==> src/rtl/clk_monitor.sv <==
// Watches one divided clock in the fast clk domain: edge-enable pulses, rise-to-rise
// period measurement, and lock/fault status with a sticky error flag.
module clk_monitor #(
  parameter int CNT_W      = 8,
  parameter int EXP_PERIOD = 4,
  parameter int TOL        = 0,
  parameter int LOCK_COUNT = 4
) (
  input  logic             clk,
  input  logic             rst,
  input  logic             slow_clk,
  input  logic             en,
  input  logic             err_clr,
  output logic             rise_pulse,
  output logic             fall_pulse,
  output logic [CNT_W-1:0] period,
  output logic             period_valid,
  output logic             locked,
  output logic             err
);

  typedef enum logic [1:0] {
    IDLE   = 2'd0,
    ACQ    = 2'd1,
    LOCKED = 2'd2
  } state_t;

  localparam logic [CNT_W-1:0]  CNT_MAX = {CNT_W{1'b1}};
  localparam logic [CNT_W-1:0]  CNT_ONE = {{(CNT_W-1){1'b0}}, 1'b1};
  localparam logic signed [CNT_W:0] EXP_S = (CNT_W+1)'(EXP_PERIOD);
  localparam logic signed [CNT_W:0] TOL_S = (CNT_W+1)'(TOL);
  localparam logic [3:0]        LOCK_N  = 4'(LOCK_COUNT);

  state_t            state_r;
  logic              s1, s2, seen_first;
  logic [CNT_W-1:0]  cnt;
  logic [3:0]        good_cnt;
  logic              rise_s, fall_s, sat_s, good_s, err_set_s;
  logic signed [CNT_W:0] diff_s, absd_s;

  // Edge detection, tolerance check and the err-set condition.
  always_comb begin
    rise_s = s1 & ~s2;
    fall_s = ~s1 & s2;
    sat_s  = (cnt == CNT_MAX);
    diff_s = $signed({1'b0, cnt}) - EXP_S;
    if (diff_s[CNT_W]) begin
      absd_s = -diff_s;
    end else begin
      absd_s = diff_s;
    end
    good_s = (absd_s <= TOL_S);
    // Losing lock, by a bad period or a stall, is the only way err gets set.
    if (en && (state_r == LOCKED)) begin
      if (rise_s) begin
        err_set_s = ~good_s;
      end else begin
        err_set_s = sat_s;
      end
    end else begin
      err_set_s = 1'b0;
    end
  end

  // Sampling, counting, lock FSM and all registered outputs.
  always_ff @(posedge clk) begin
    if (rst) begin
      s1 <= 1'b0; s2 <= 1'b0;
      cnt <= '0; good_cnt <= 4'd0; seen_first <= 1'b0;
      state_r <= IDLE;
      rise_pulse <= 1'b0; fall_pulse <= 1'b0;
      period <= '0; period_valid <= 1'b0;
      locked <= 1'b0; err <= 1'b0;
    end else begin
      s1 <= slow_clk;
      s2 <= s1;
      if (err_set_s) begin
        err <= 1'b1;
      end else if (err_clr) begin
        err <= 1'b0;
      end
      if (!en) begin
        // Soft clear; sampling keeps running so re-enable sees no fake edge.
        state_r <= IDLE;
        cnt <= '0; good_cnt <= 4'd0; seen_first <= 1'b0;
        locked <= 1'b0; period_valid <= 1'b0;
        rise_pulse <= 1'b0; fall_pulse <= 1'b0;
      end else begin
        rise_pulse   <= rise_s;
        fall_pulse   <= fall_s;
        period_valid <= 1'b0;
        if (rise_s) begin
          cnt <= CNT_ONE;
        end else if (!sat_s) begin
          cnt <= cnt + CNT_ONE;
        end
        if (rise_s && seen_first) begin
          period       <= cnt;
          period_valid <= 1'b1;
        end
        case (state_r)
          IDLE: begin
            if (rise_s) begin
              state_r    <= ACQ;
              seen_first <= 1'b1;
              good_cnt   <= 4'd0;
            end
          end
          ACQ: begin
            if (rise_s) begin
              if (good_s) begin
                good_cnt <= good_cnt + 4'd1;
                if ((good_cnt + 4'd1) == LOCK_N) begin
                  state_r <= LOCKED;
                  locked  <= 1'b1;
                end
              end else begin
                good_cnt <= 4'd0;
              end
            end else if (sat_s) begin
              state_r <= IDLE; seen_first <= 1'b0;
              locked <= 1'b0; good_cnt <= 4'd0;
            end
          end
          LOCKED: begin
            if (rise_s) begin
              if (!good_s) begin
                state_r <= ACQ; locked <= 1'b0; good_cnt <= 4'd0;
              end
            end else if (sat_s) begin
              state_r <= IDLE; seen_first <= 1'b0;
              locked <= 1'b0; good_cnt <= 4'd0;
            end
          end
          default: begin
            state_r <= IDLE;
          end
        endcase
      end
    end
  end

endmodule

==> config.mk <==
export PLATFORM = ihp-sg13g2
export DESIGN_NAME = clk_monitor
export DESIGN_NICKNAME = d
export VERILOG_FILES = /design/src/rtl/clk_monitor.sv
export SDC_FILE = /design/constraint.sdc
export NUM_CORES = 1
export LEC_CHECK = 0
export ABC_AREA = 1
export BUFFER_PORTS_ARGS = -buffer_cell sg13g2_buf_2
export CAP_MARGIN = 20
export CORE_ASPECT_RATIO = 1.1
export CORE_UTILIZATION = 35
export CTS_BUF_LIST = sg13g2_buf_8
export CTS_CLUSTER_SIZE = 4
export DETAILED_ROUTE_END_ITERATION = 16
export GPL_TIMING_DRIVEN = 0
export PLACE_DENSITY = 0.61
export REMOVE_ABC_BUFFERS = 1
export SLEW_MARGIN = 40
export SYNTH_ARGS = -nofsm -noshare
export SYNTH_HDL_FRONTEND = slang
export SYNTH_SLANG_ARGS = --single-unit
==> constraint.sdc <==
create_clock -name clk -period 1.26 [get_ports clk]
set_input_delay 0.315 -clock clk [delete_from_list [all_inputs] [get_ports clk]]
set_output_delay 0.315 -clock clk [all_outputs]
set_load 0.02 [all_outputs]
==> ihp-sg13g2_excerpts/config.mk <==
# Excerpt of ihp-sg13g2/config.mk
# A value set with ?= is a default, which the design's own settings replace.
export DONT_USE_CELLS += \
sg13g2_lgcp_1 \
sg13g2_sighold \
sg13g2_slgcp_1 \
sg13g2_dfrbp_2
export MIN_ROUTING_LAYER    ?= Metal2
export MAX_ROUTING_LAYER    ?= Metal5
==> ihp-sg13g2_excerpts/tech.lef <==
# Excerpt of ihp-sg13g2/lef/sg13g2_tech.lef
LAYER Metal1
  TYPE ROUTING ;
  DIRECTION HORIZONTAL ;
  PITCH 0.42 ;
  WIDTH 0.16 ;
END Metal1
LAYER Metal2
  TYPE ROUTING ;
  DIRECTION VERTICAL ;
  PITCH 0.48 ;
  WIDTH 0.20 ;
END Metal2
LAYER Metal3
  TYPE ROUTING ;
  DIRECTION HORIZONTAL ;
  PITCH 0.42 ;
  WIDTH 0.20 ;
END Metal3
LAYER Metal4
  TYPE ROUTING ;
  DIRECTION VERTICAL ;
  PITCH 0.48 ;
  WIDTH 0.20 ;
END Metal4
LAYER Metal5
  TYPE ROUTING ;
  DIRECTION HORIZONTAL ;
  PITCH 0.42 ;
  WIDTH 0.20 ;
END Metal5
# Excerpt of ihp-sg13g2/lef/sg13g2_stdcell.lef
SITE CoreSite
  CLASS CORE ;
  SIZE 0.48 BY 3.78 ;
END CoreSite
==> ihp-sg13g2_excerpts/setRC.tcl <==
# Excerpt of ihp-sg13g2/setRC.tcl
# Resistance in kohm and capacitance in pF, per um of wire. Final timing uses extracted values instead.
set_layer_rc -layer Metal2 -resistance 2.53519E-03 -capacitance 1.69121E-04
set_layer_rc -layer Metal3 -resistance 1.54329E-03 -capacitance 1.82832E-04
set_layer_rc -layer Metal4 -resistance 6.31424E-04 -capacitance 1.66454E-04
set_layer_rc -layer Metal5 -resistance 6.84051E-04 -capacitance 8.57431E-05
set_wire_rc -signal -resistance 2.07259E-03 -capacitance 1.73072E-04
set_wire_rc -clock -resistance 2.48603E-03 -capacitance 1.44812E-04
==> ihp-sg13g2_excerpts/cells.lib <==
/* An excerpt, not the whole library; the values are those that the flow read. It holds, for a
   selection of cell families, the type with the most instances after synthesis. Some cells of the
   worst setup path after synthesis are included. Delay tables are given for some arcs of that path.
   Other cells, attributes and tables are omitted. */
/* ihp-sg13g2/lib/sg13g2_stdcell_typ_1p20V_25C.lib */
library (sg13g2_stdcell_typ_1p20V_25C) {
  delay_model : table_lookup;
  capacitive_load_unit (1,pf);
  leakage_power_unit : "1pW";
  time_unit : "1ns";
  voltage_unit : "1V";
  input_threshold_pct_fall : 50;
  input_threshold_pct_rise : 50;
  nom_temperature : 25;
  nom_voltage : 1.2;
  output_threshold_pct_fall : 50;
  output_threshold_pct_rise : 50;
  slew_lower_threshold_pct_fall : 20;
  slew_lower_threshold_pct_rise : 20;
  slew_upper_threshold_pct_fall : 80;
  slew_upper_threshold_pct_rise : 80;
  operating_conditions (sg13g2_stdcell_typ_1p20V_25C) {
    process : 1;
    temperature : 25;
    voltage : 1.2;
  }
  lu_table_template (TIMING_DELAY_7x7ds1) {
    variable_1 : input_net_transition;
    variable_2 : total_output_net_capacitance;
  }
  cell (sg13g2_a21oi_1) {
    area : 9.072;
    cell_leakage_power : 114.477;
    pin (Y) {
      direction : "output";
      function : "!((A1*A2)+B1)";
    }
    pin (A1) {
      direction : "input";
      capacitance : 0.00301392;
      rise_capacitance : 0.00298592;
      fall_capacitance : 0.00304192;
    }
    pin (A2) {
      direction : "input";
      capacitance : 0.00304949;
      rise_capacitance : 0.00309582;
      fall_capacitance : 0.00300316;
    }
    pin (B1) {
      direction : "input";
      capacitance : 0.00287829;
      rise_capacitance : 0.0029488;
      fall_capacitance : 0.00280779;
    }
  }
  cell (sg13g2_dfrbpq_1) {
    area : 48.9888;
    cell_leakage_power : 510.516;
    pin (Q) {
      direction : "output";
      function : "IQ";
    }
    pin (CLK) {
      direction : "input";
      capacitance : 0.00276968;
      rise_capacitance : 0.00296935;
      fall_capacitance : 0.00253673;
    }
    pin (D) {
      direction : "input";
      capacitance : 0.00141962;
      rise_capacitance : 0.00140953;
      fall_capacitance : 0.00142972;
    }
    pin (RESET_B) {
      direction : "input";
      capacitance : 0.00508666;
      rise_capacitance : 0.00509659;
      fall_capacitance : 0.00507838;
    }
    ff (IQ,IQN) {
      clear : "RESET_B'";
      clocked_on : "CLK";
      next_state : "D";
    }
  }
  cell (sg13g2_inv_1) {
    area : 5.4432;
    cell_leakage_power : 63.0032;
    pin (Y) {
      direction : "output";
      function : "!(A)";
    }
    pin (A) {
      direction : "input";
      capacitance : 0.00286745;
      rise_capacitance : 0.0029192;
      fall_capacitance : 0.00281571;
    }
  }
  cell (sg13g2_nand2_1) {
    area : 7.2576;
    cell_leakage_power : 81.2456;
    pin (Y) {
      direction : "output";
      function : "!(A*B)";
    }
    pin (A) {
      direction : "input";
      capacitance : 0.00288593;
      rise_capacitance : 0.00292764;
      fall_capacitance : 0.00284422;
    }
    pin (B) {
      direction : "input";
      capacitance : 0.00297812;
      rise_capacitance : 0.00309603;
      fall_capacitance : 0.0028602;
    }
  }
  cell (sg13g2_nand3_1) {
    area : 9.072;
    pin (Y) {
      direction : "output";
      function : "!(A*B*C)";
      timing () {
        related_pin : "B";
        timing_sense : negative_unate;
        timing_type : combinational;
        cell_fall (TIMING_DELAY_7x7ds1) {
          index_1 ("0.0186, 0.0966, 0.174, 0.3294, 0.6408, 1.263, 2.5074");
          index_2 ("0.001, 0.0234, 0.039, 0.0648, 0.108, 0.18, 0.3");
          values ( \
            "0.0533148, 0.188643, 0.281644, 0.435409, 0.692412, 1.12095, 1.83511", \
            "0.0793009, 0.223065, 0.316535, 0.470481, 0.727995, 1.15692, 1.87092", \
            "0.0964369, 0.254611, 0.349713, 0.504202, 0.761771, 1.19054, 1.9057", \
            "0.119542, 0.308527, 0.411013, 0.569884, 0.82877, 1.25777, 1.97299", \
            "0.151558, 0.395689, 0.514605, 0.689952, 0.960926, 1.39386, 2.10871", \
            "0.19783, 0.52577, 0.675432, 0.886294, 1.19177, 1.65365, 2.38264", \
            "0.268195, 0.709684, 0.911292, 1.18024, 1.55747, 2.09096, 2.88425" \
          );
        }
      }
    }
    pin (A) {
      direction : "input";
      capacitance : 0.00287977;
      rise_capacitance : 0.00291574;
      fall_capacitance : 0.0028438;
    }
    pin (B) {
      direction : "input";
      capacitance : 0.00300949;
      rise_capacitance : 0.00311491;
      fall_capacitance : 0.00290407;
    }
    pin (C) {
      direction : "input";
      capacitance : 0.00297917;
      rise_capacitance : 0.00310025;
      fall_capacitance : 0.00285809;
    }
  }
  cell (sg13g2_nor2_1) {
    area : 7.2576;
    cell_leakage_power : 82.9235;
    pin (Y) {
      direction : "output";
      function : "!(A+B)";
      timing () {
        related_pin : "B";
        timing_sense : negative_unate;
        timing_type : combinational;
        cell_fall (TIMING_DELAY_7x7ds1) {
          index_1 ("0.0186, 0.0966, 0.174, 0.3294, 0.6408, 1.263, 2.5074");
          index_2 ("0.001, 0.0234, 0.039, 0.0648, 0.108, 0.18, 0.3");
          values ( \
            "0.0219387, 0.0737406, 0.108211, 0.165142, 0.260506, 0.419373, 0.68405", \
            "0.0431965, 0.119781, 0.157191, 0.215366, 0.310773, 0.469518, 0.734276", \
            "0.0545436, 0.154157, 0.198188, 0.261703, 0.359724, 0.518755, 0.783124", \
            "0.0688692, 0.205559, 0.262306, 0.339533, 0.449556, 0.615191, 0.880689", \
            "0.0873237, 0.280785, 0.358076, 0.459941, 0.597672, 0.790102, 1.0737", \
            "0.10902, 0.384406, 0.495475, 0.63532, 0.822689, 1.06863, 1.40788", \
            "0.131103, 0.515321, 0.67762, 0.882984, 1.14255, 1.48329, 1.92656" \
          );
        }
      }
    }
    pin (A) {
      direction : "input";
      capacitance : 0.00304068;
      rise_capacitance : 0.00301218;
      fall_capacitance : 0.00306918;
    }
    pin (B) {
      direction : "input";
      capacitance : 0.00291906;
      rise_capacitance : 0.00299277;
      fall_capacitance : 0.00284534;
    }
  }
}
* Word level (Yosys, flattened, before mapping)
Index checks and enable logic that the tools add are counted.
** Storage, ports and cells
- Register bits :: 30
- Input bits :: 5
** Cells by class
- Add/sub/neg operators :: 4
- Magnitude comparators :: 1
- Equal/unequal tests :: 11
- Muxes and demuxes :: 34
- Bitwise operators :: 6
- Reduce and logical (&&, ||, !) cells :: 15
** Operators with widths (count)
- $mux 4 :: 6
- $mux 1 :: 16
- $mux 2 :: 7
- $pmux 4 s3 :: 1
- $reduce_and 4->1 :: 3
- $le 9x1->1 const B :: 1
- $mux 9 :: 1
- $ne 3x3->1 const B :: 3
- $neg 9->9 :: 1
- $sub 8x3->9 const B :: 1
- $add 8x1->8 const B :: 1
- $eq 8x8->1 const B :: 1
- $ne 2x2->1 const B :: 3
- $pmux 2 s3 :: 1
- $reduce_bool 2->1 :: 3
- $add 4x1->4 const B :: 1
- $eq 4x3->1 const B :: 1
- $not 1->1 :: 4
- $pmux 1 s2 :: 2
- $reduce_or 2->1 :: 2
- $reduce_and 3->1 :: 1
- $reduce_bool 3->1 :: 1
- $reduce_or 3->1 :: 1
- $and 1x1->1 :: 2
- other kinds (6) :: 7

* Longest topological paths before layout
- Word-level depth :: 8
- Depth in mapped cells :: 9

* Worst setup path after synthesis
OpenSTA, ideal clock, no wires.
- Path type :: reg-to-reg
- From :: reg cnt[2]
- To :: reg locked
- Arrival :: 0.845 ns
- Slack :: 0.294 ns
- Cell stages (with the launch flop) :: 9
- Buffers on the path :: 1
- Period minus slack after synthesis :: 0.966 ns
- Cells stage by stage :: dfrbpq_1 -> nand3_1 -> nor3_2 -> nand3_1 -> buf_4 -> nand2_2 -> nor2_1 -> nor3_1 -> nor2_1
** On the way
- Word-level cells in the longest chain between the ends :: 6
- Elaborated cells between the ends (all ways) :: 12
- Classes of those cells :: add/sub: 2; order compare: 1; eq/ne: 3; mux: 5; reduce/logical: 1
** RTL lines
- from (decl) :: RTL line 36 : logic [CNT_W-1:0] cnt;
- from (signal assigned) :: RTL line 95 : cnt <= cnt + CNT_ONE;
- $sub 8x3->9 :: RTL line 46 : diff_s = $signed({1'b0, cnt}) - EXP_S;
- $neg 9->9 :: RTL line 48 : absd_s = -diff_s;
- $mux 9 :: RTL line 47 : if (diff_s[CNT_W]) begin
- $le 9x1->1 :: RTL line 52 : good_s = (absd_s <= TOL_S);
- $ne 3x3->1 (no source line)
- $reduce_and 4->1 (no source line)
- to (signal assigned) :: RTL line 73 : locked <= 1'b0; err <= 1'b0;
- to (signal assigned) :: RTL line 86 : locked <= 1'b0; period_valid <= 1'b0;
- to (signal assigned) :: RTL line 115 : locked <= 1'b1;
- to (decl) :: RTL line 18 : output logic locked,
Parallel ways exist; a longest one is shown, timed or not.
A chain may end at the register's enable or synchronous reset.

* Worst setup path in the final report
- From :: reg cnt[1]
- To :: reg good_cnt[3]
** On the way
- Word-level cells in the longest chain between the ends :: 7
- Elaborated cells between the ends (all ways) :: 12
- Classes of those cells :: add/sub: 2; order compare: 1; eq/ne: 2; mux: 6; reduce/logical: 1
** RTL lines
- $sub 8x3->9 :: RTL line 46
- $neg 9->9 :: RTL line 48
- $mux 9 :: RTL line 47
- $le 9x1->1 :: RTL line 52
- $mux 4 :: RTL line 111 : if (good_s) begin
- $mux 4 :: RTL line 110 : if (rise_s) begin
- $pmux 4 s3 :: RTL line 101 : case (state_r)
- to (signal assigned) :: RTL line 112 : good_cnt <= good_cnt + 4'd1;
- to (decl) :: RTL line 37 : logic [3:0] good_cnt;
Parallel ways exist; a longest one is shown, timed or not.

* The excerpt's cells in the synthesized netlist
** Instances and area
- dfrbpq_1 :: count 30, area 1469.7 um^2
- inv_1 :: count 24, area 130.6 um^2
- nand2_1 :: count 23, area 166.9 um^2
- nor2_1 :: count 19, area 137.9 um^2
- a21oi_1 :: count 18, area 163.3 um^2
- nand3_1 :: count 15, area 136.1 um^2
- other types (15) :: count 45, area 455.4 um^2
- all cells :: count 174, area 2659.9 um^2

* Slew, load and delay along the worst setup path after synthesis
OpenSTA, ideal clock, no wires.
** Launch
- Path type :: reg-to-reg
- Launch clock arrival :: 0.0000 ns
** Arc by arc
- dfrbpq_1 :: pins CLK to Q, transitions rise to rise, slew at the input 0.0000 ns, load 0.0194 pF, arc delay 0.2007 ns, output arrival 0.2007 ns
- nand3_1 :: pins B to Y, transitions rise to fall, slew at the input 0.0876 ns, load 0.0086 pF, arc delay 0.1245 ns, output arrival 0.3252 ns
- nor3_2 :: pins C to Y, transitions fall to rise, slew at the input 0.1022 ns, load 0.0094 pF, arc delay 0.1097 ns, output arrival 0.4349 ns
- nand3_1 :: pins A to Y, transitions rise to fall, slew at the input 0.1058 ns, load 0.0036 pF, arc delay 0.0884 ns, output arrival 0.5233 ns
- buf_4 :: pins A to X, transitions fall to fall, slew at the input 0.0687 ns, load 0.0285 pF, arc delay 0.1057 ns, output arrival 0.6290 ns
- nand2_2 :: pins A to Y, transitions fall to rise, slew at the input 0.0378 ns, load 0.0091 pF, arc delay 0.0378 ns, output arrival 0.6668 ns
- nor2_1 :: pins B to Y, transitions rise to fall, slew at the input 0.0360 ns, load 0.0030 pF, arc delay 0.0320 ns, output arrival 0.6987 ns
- nor3_1 :: pins A to Y, transitions fall to rise, slew at the input 0.0256 ns, load 0.0030 pF, arc delay 0.0969 ns, output arrival 0.7956 ns
- nor2_1 :: pins A to Y, transitions rise to fall, slew at the input 0.0860 ns, load 0.0014 pF, arc delay 0.0492 ns, output arrival 0.8448 ns
** End of the path
- Arrival :: 0.8448 ns
- Required time :: 1.1390 ns
- Slack :: 0.2942 ns

==> key figures <==
Run status
  • Outcome: completed

Final layout
  • Ant. Diodes: 0
  • Most common cell after layout, fill and taps aside: tiehi
  • Most frequent cells in the layout: 30 x tiehi, 28 x dfrbpq_1, 26 x inv_1
  • Share of layout cells above drive strength 1: 0.166
  • Final #Nets: 240
  • Area delta synth->final: 23.2%
  • Fin area: 0.00328 mm^2
  • Final Non-Filler Cells: 235

Timing
  • RSZ-0062 raised after global routing: false
  • Max-fanout violation count: 0
  • Worst Tran Pin Value: between 150 and 200 ps
  • Final setup vio count: 0
  • Max Slew Vio Count: 0
  • Post-layout minimum cycle time: ~1200 ps
  • Hold WS: roughly 270 ps
  • Worst clock skew: 4.09 ps
  • F_max: 0.861 GHz
  • Final worst-path cycle share: 0.922
  • Slew Limit Headroom: 0.939
  • Hold Violations, Final: 0

Worst setup path
  • Crit Path Max Fanout: 8
  • Reg-to-Reg End: good_cnt[3]
  • Worst setup SP type: flop
  • Worst EP arrival: roughly 1200 ps
  • Reg2reg path depth: 8
  • WS Path Type: flop to flop
  • Worst R2R Setup Slack: between 90 and 100 ps
  • Worst setup EP type: flop
  • Worst Setup SP: cnt[1]
  • Worst r2r src: cnt[1]
  • Critical Path RT: 1310 ps

Clock network
  • CTS tree: done
  • Clk buf depth: 2
  • Clk slew on worst S/H paths: about 20 ps
  • H-tree depth: 3
  • CTS Sinks: 30
  • Clock latency on the worst-skew pair: roughly 170 ps
  • CTS root buf: buf_8
  • CTS Buf Count: 9
  • Hold buffers post-CTS: 0

Synth
  • Yosys reg bits: 30
  • Synthesis warning total: 1
  • Distinct cells, synth: 21
  • Mapped Cells: 174
  • Yosys top cell area share: 0.553
  • Synth Cell Area: 0.00266 mm^2
  • Area contributors post-synth: dfrbpq_1 55%, nand2_1 6.3%, a21oi_1 6.1%
  • Sequential area share after synthesis: 0.553
  • Post-Syn Area per Cell: 15.3 um^2
  • Area leader, netlist: dfrbpq_1

Placement
  • # placed instances: 222
  • Port bufs: 17
  • Routability cong.: 0.448
  • Placed instance area: 0.00302 mm^2
  • Post-DP HPWL: roughly 3.2 mm

Drt
  • DR WL/cell: ~18 um
  • Metal2 Wirelength: 2.43 mm
  • Average vias per placed instance: between 5 and 6
  • Metal4 wire length: 107 um
  • Routed wire length on Metal3: 1.73 mm
  • Via count: about 1200
  • Number of DRC markers in iteration 0: 85
  • # DRC: 0
  • Final ANT Viol Nets: 0
  • Post-Route WL: between 4 and 5 mm
  • Pre-antenna DRT Iters: 4

Die
  • Die X: 118 um
  • Tap cells: 0
  • Starting Density: 0.371
  • IO Pins: 18
  • Die Ht: 126 um
  • Placeable core area: 0.00718 mm^2
  • Die ar.: approximately 0.015 mm^2
  • Std cell rows: 23

Worst hold path
  • Hold Path Stages: 1
  • Hold Path Class: flop to flop
  • Hold EP: fall_pulse
  • HP Start: s1

Global route
  • Initial antenna violation count: 0
  • GRT Total Usage: 0.0450
  • Vias in the first global route: 1169
  • GRT overflow: 0
  • First-pass GRT wire length: 7.01 mm
  • Largest net degree at the start of global routing: 9

Pwr
  • Cell Pwr Density: 669 mW/mm^2
  • LEAKAGE: 254 nW
  • Pwr Total: 2.19 mW
  • VDD IR max: between 0.002 and 0.0025 V

Flow run
  • Max-Cap Viols: 0
[sequential cells by signal, summed over array words and instances, names as in the netlist]
register	count
cnt	8
period	8
good_cnt	4
state_r	2
err	1
fall_pulse	1
locked	1
period_valid	1
rise_pulse	1
s1	1
s2	1
seen_first	1
[report_power, final]
group | switching [mW] | internal [mW]
Clock | 0.269 | 0.527
Combinational | 0.0551 | 0.0259
Sequential | 0.00654 | 1.31
Total | 0.331 | 1.86
[synth_stat cells]
library cell and number:
a21oi_1 18, a22oi_1 1, and2_1 2, and3_1 2, buf_2 2, buf_4 2
dfrbpq_1 30, inv_1 24, inv_2 2, nand2_1 23, nand2_2 2, nand3_1 15
nand4_1 2, nor2_1 19, nor2b_1 4, nor3_1 5, nor3_2 2, o21ai_1 15
or2_1 1, tiehi 1, xnor2_1 2
[logic make-up after synthesis]
group,share of synthesized area
and+or+nand+nor,0.245
xor gates and xnor gates,0.0109
other,0.00273
DFF,0.553
AOI/OAI and AO/OA,0.117
buffers and inverters,0.0723
[how the worst max path moves through the flow]
stage                   to  slack (ps)  cells past startpoint
2_1_floorplan    period[0]          30                      6
3_3_place_gp     period[0]        -340                      5
3_5_place_dp        cnt[1]        -140                      7
4_1_cts        good_cnt[3]          40                      8
5_1_grt         state_r[1]           5                      8
6_report       good_cnt[3]         100                      8
[worst max-delay path, cell delays in order, from the launching register on]
cell and delay [ps]:
dfrbpq_1 230, nand3_1 140, nor3_2 130, nand3_1 140, buf_4 130, nand3_1 50
nand3_1 110, nand3_1 60, nand2_1 50
[final cells by class]
class	instances	area, um^2
clock inverters	2	10.9
inverters	26	145
tie cells	30	218
flip-flops and latches	30	1470
repair buffers	25	227
clock buffers	9	212
multi-input cells	113	991
fillers	459	3900
[metal layers]
metal   up-vias  part of all wire  global-route usage
Metal1      679                 -                   -
Metal2      511              0.57               0.118
Metal3       23              0.41              0.0681
Metal4        0             0.025                   0
Metal5        -                 0                   0
[per-stage QoR]
step | utilization | setup TNS (ps) | setup slack [ps]
final | 0.457 | 0 | 98.4
after global routing | 0.457 | 0 | 4.98
after CTS | 0.452 | 0 | 37.9
after detailed placement | 0.421 | -675 | -138
after global placement | 0.415 | -2930 | -337
after floorplan | - | 0 | 34.5
[what timing repair did]
action | in CTS | in global routing
setup endpoints to repair | 1 | 20
resized for setup | 1 | 7
setup buffers | 0 | 2
gates cloned | 0 | 0
pin swaps | 0 | 3
(Power assumes the default switching activity.)
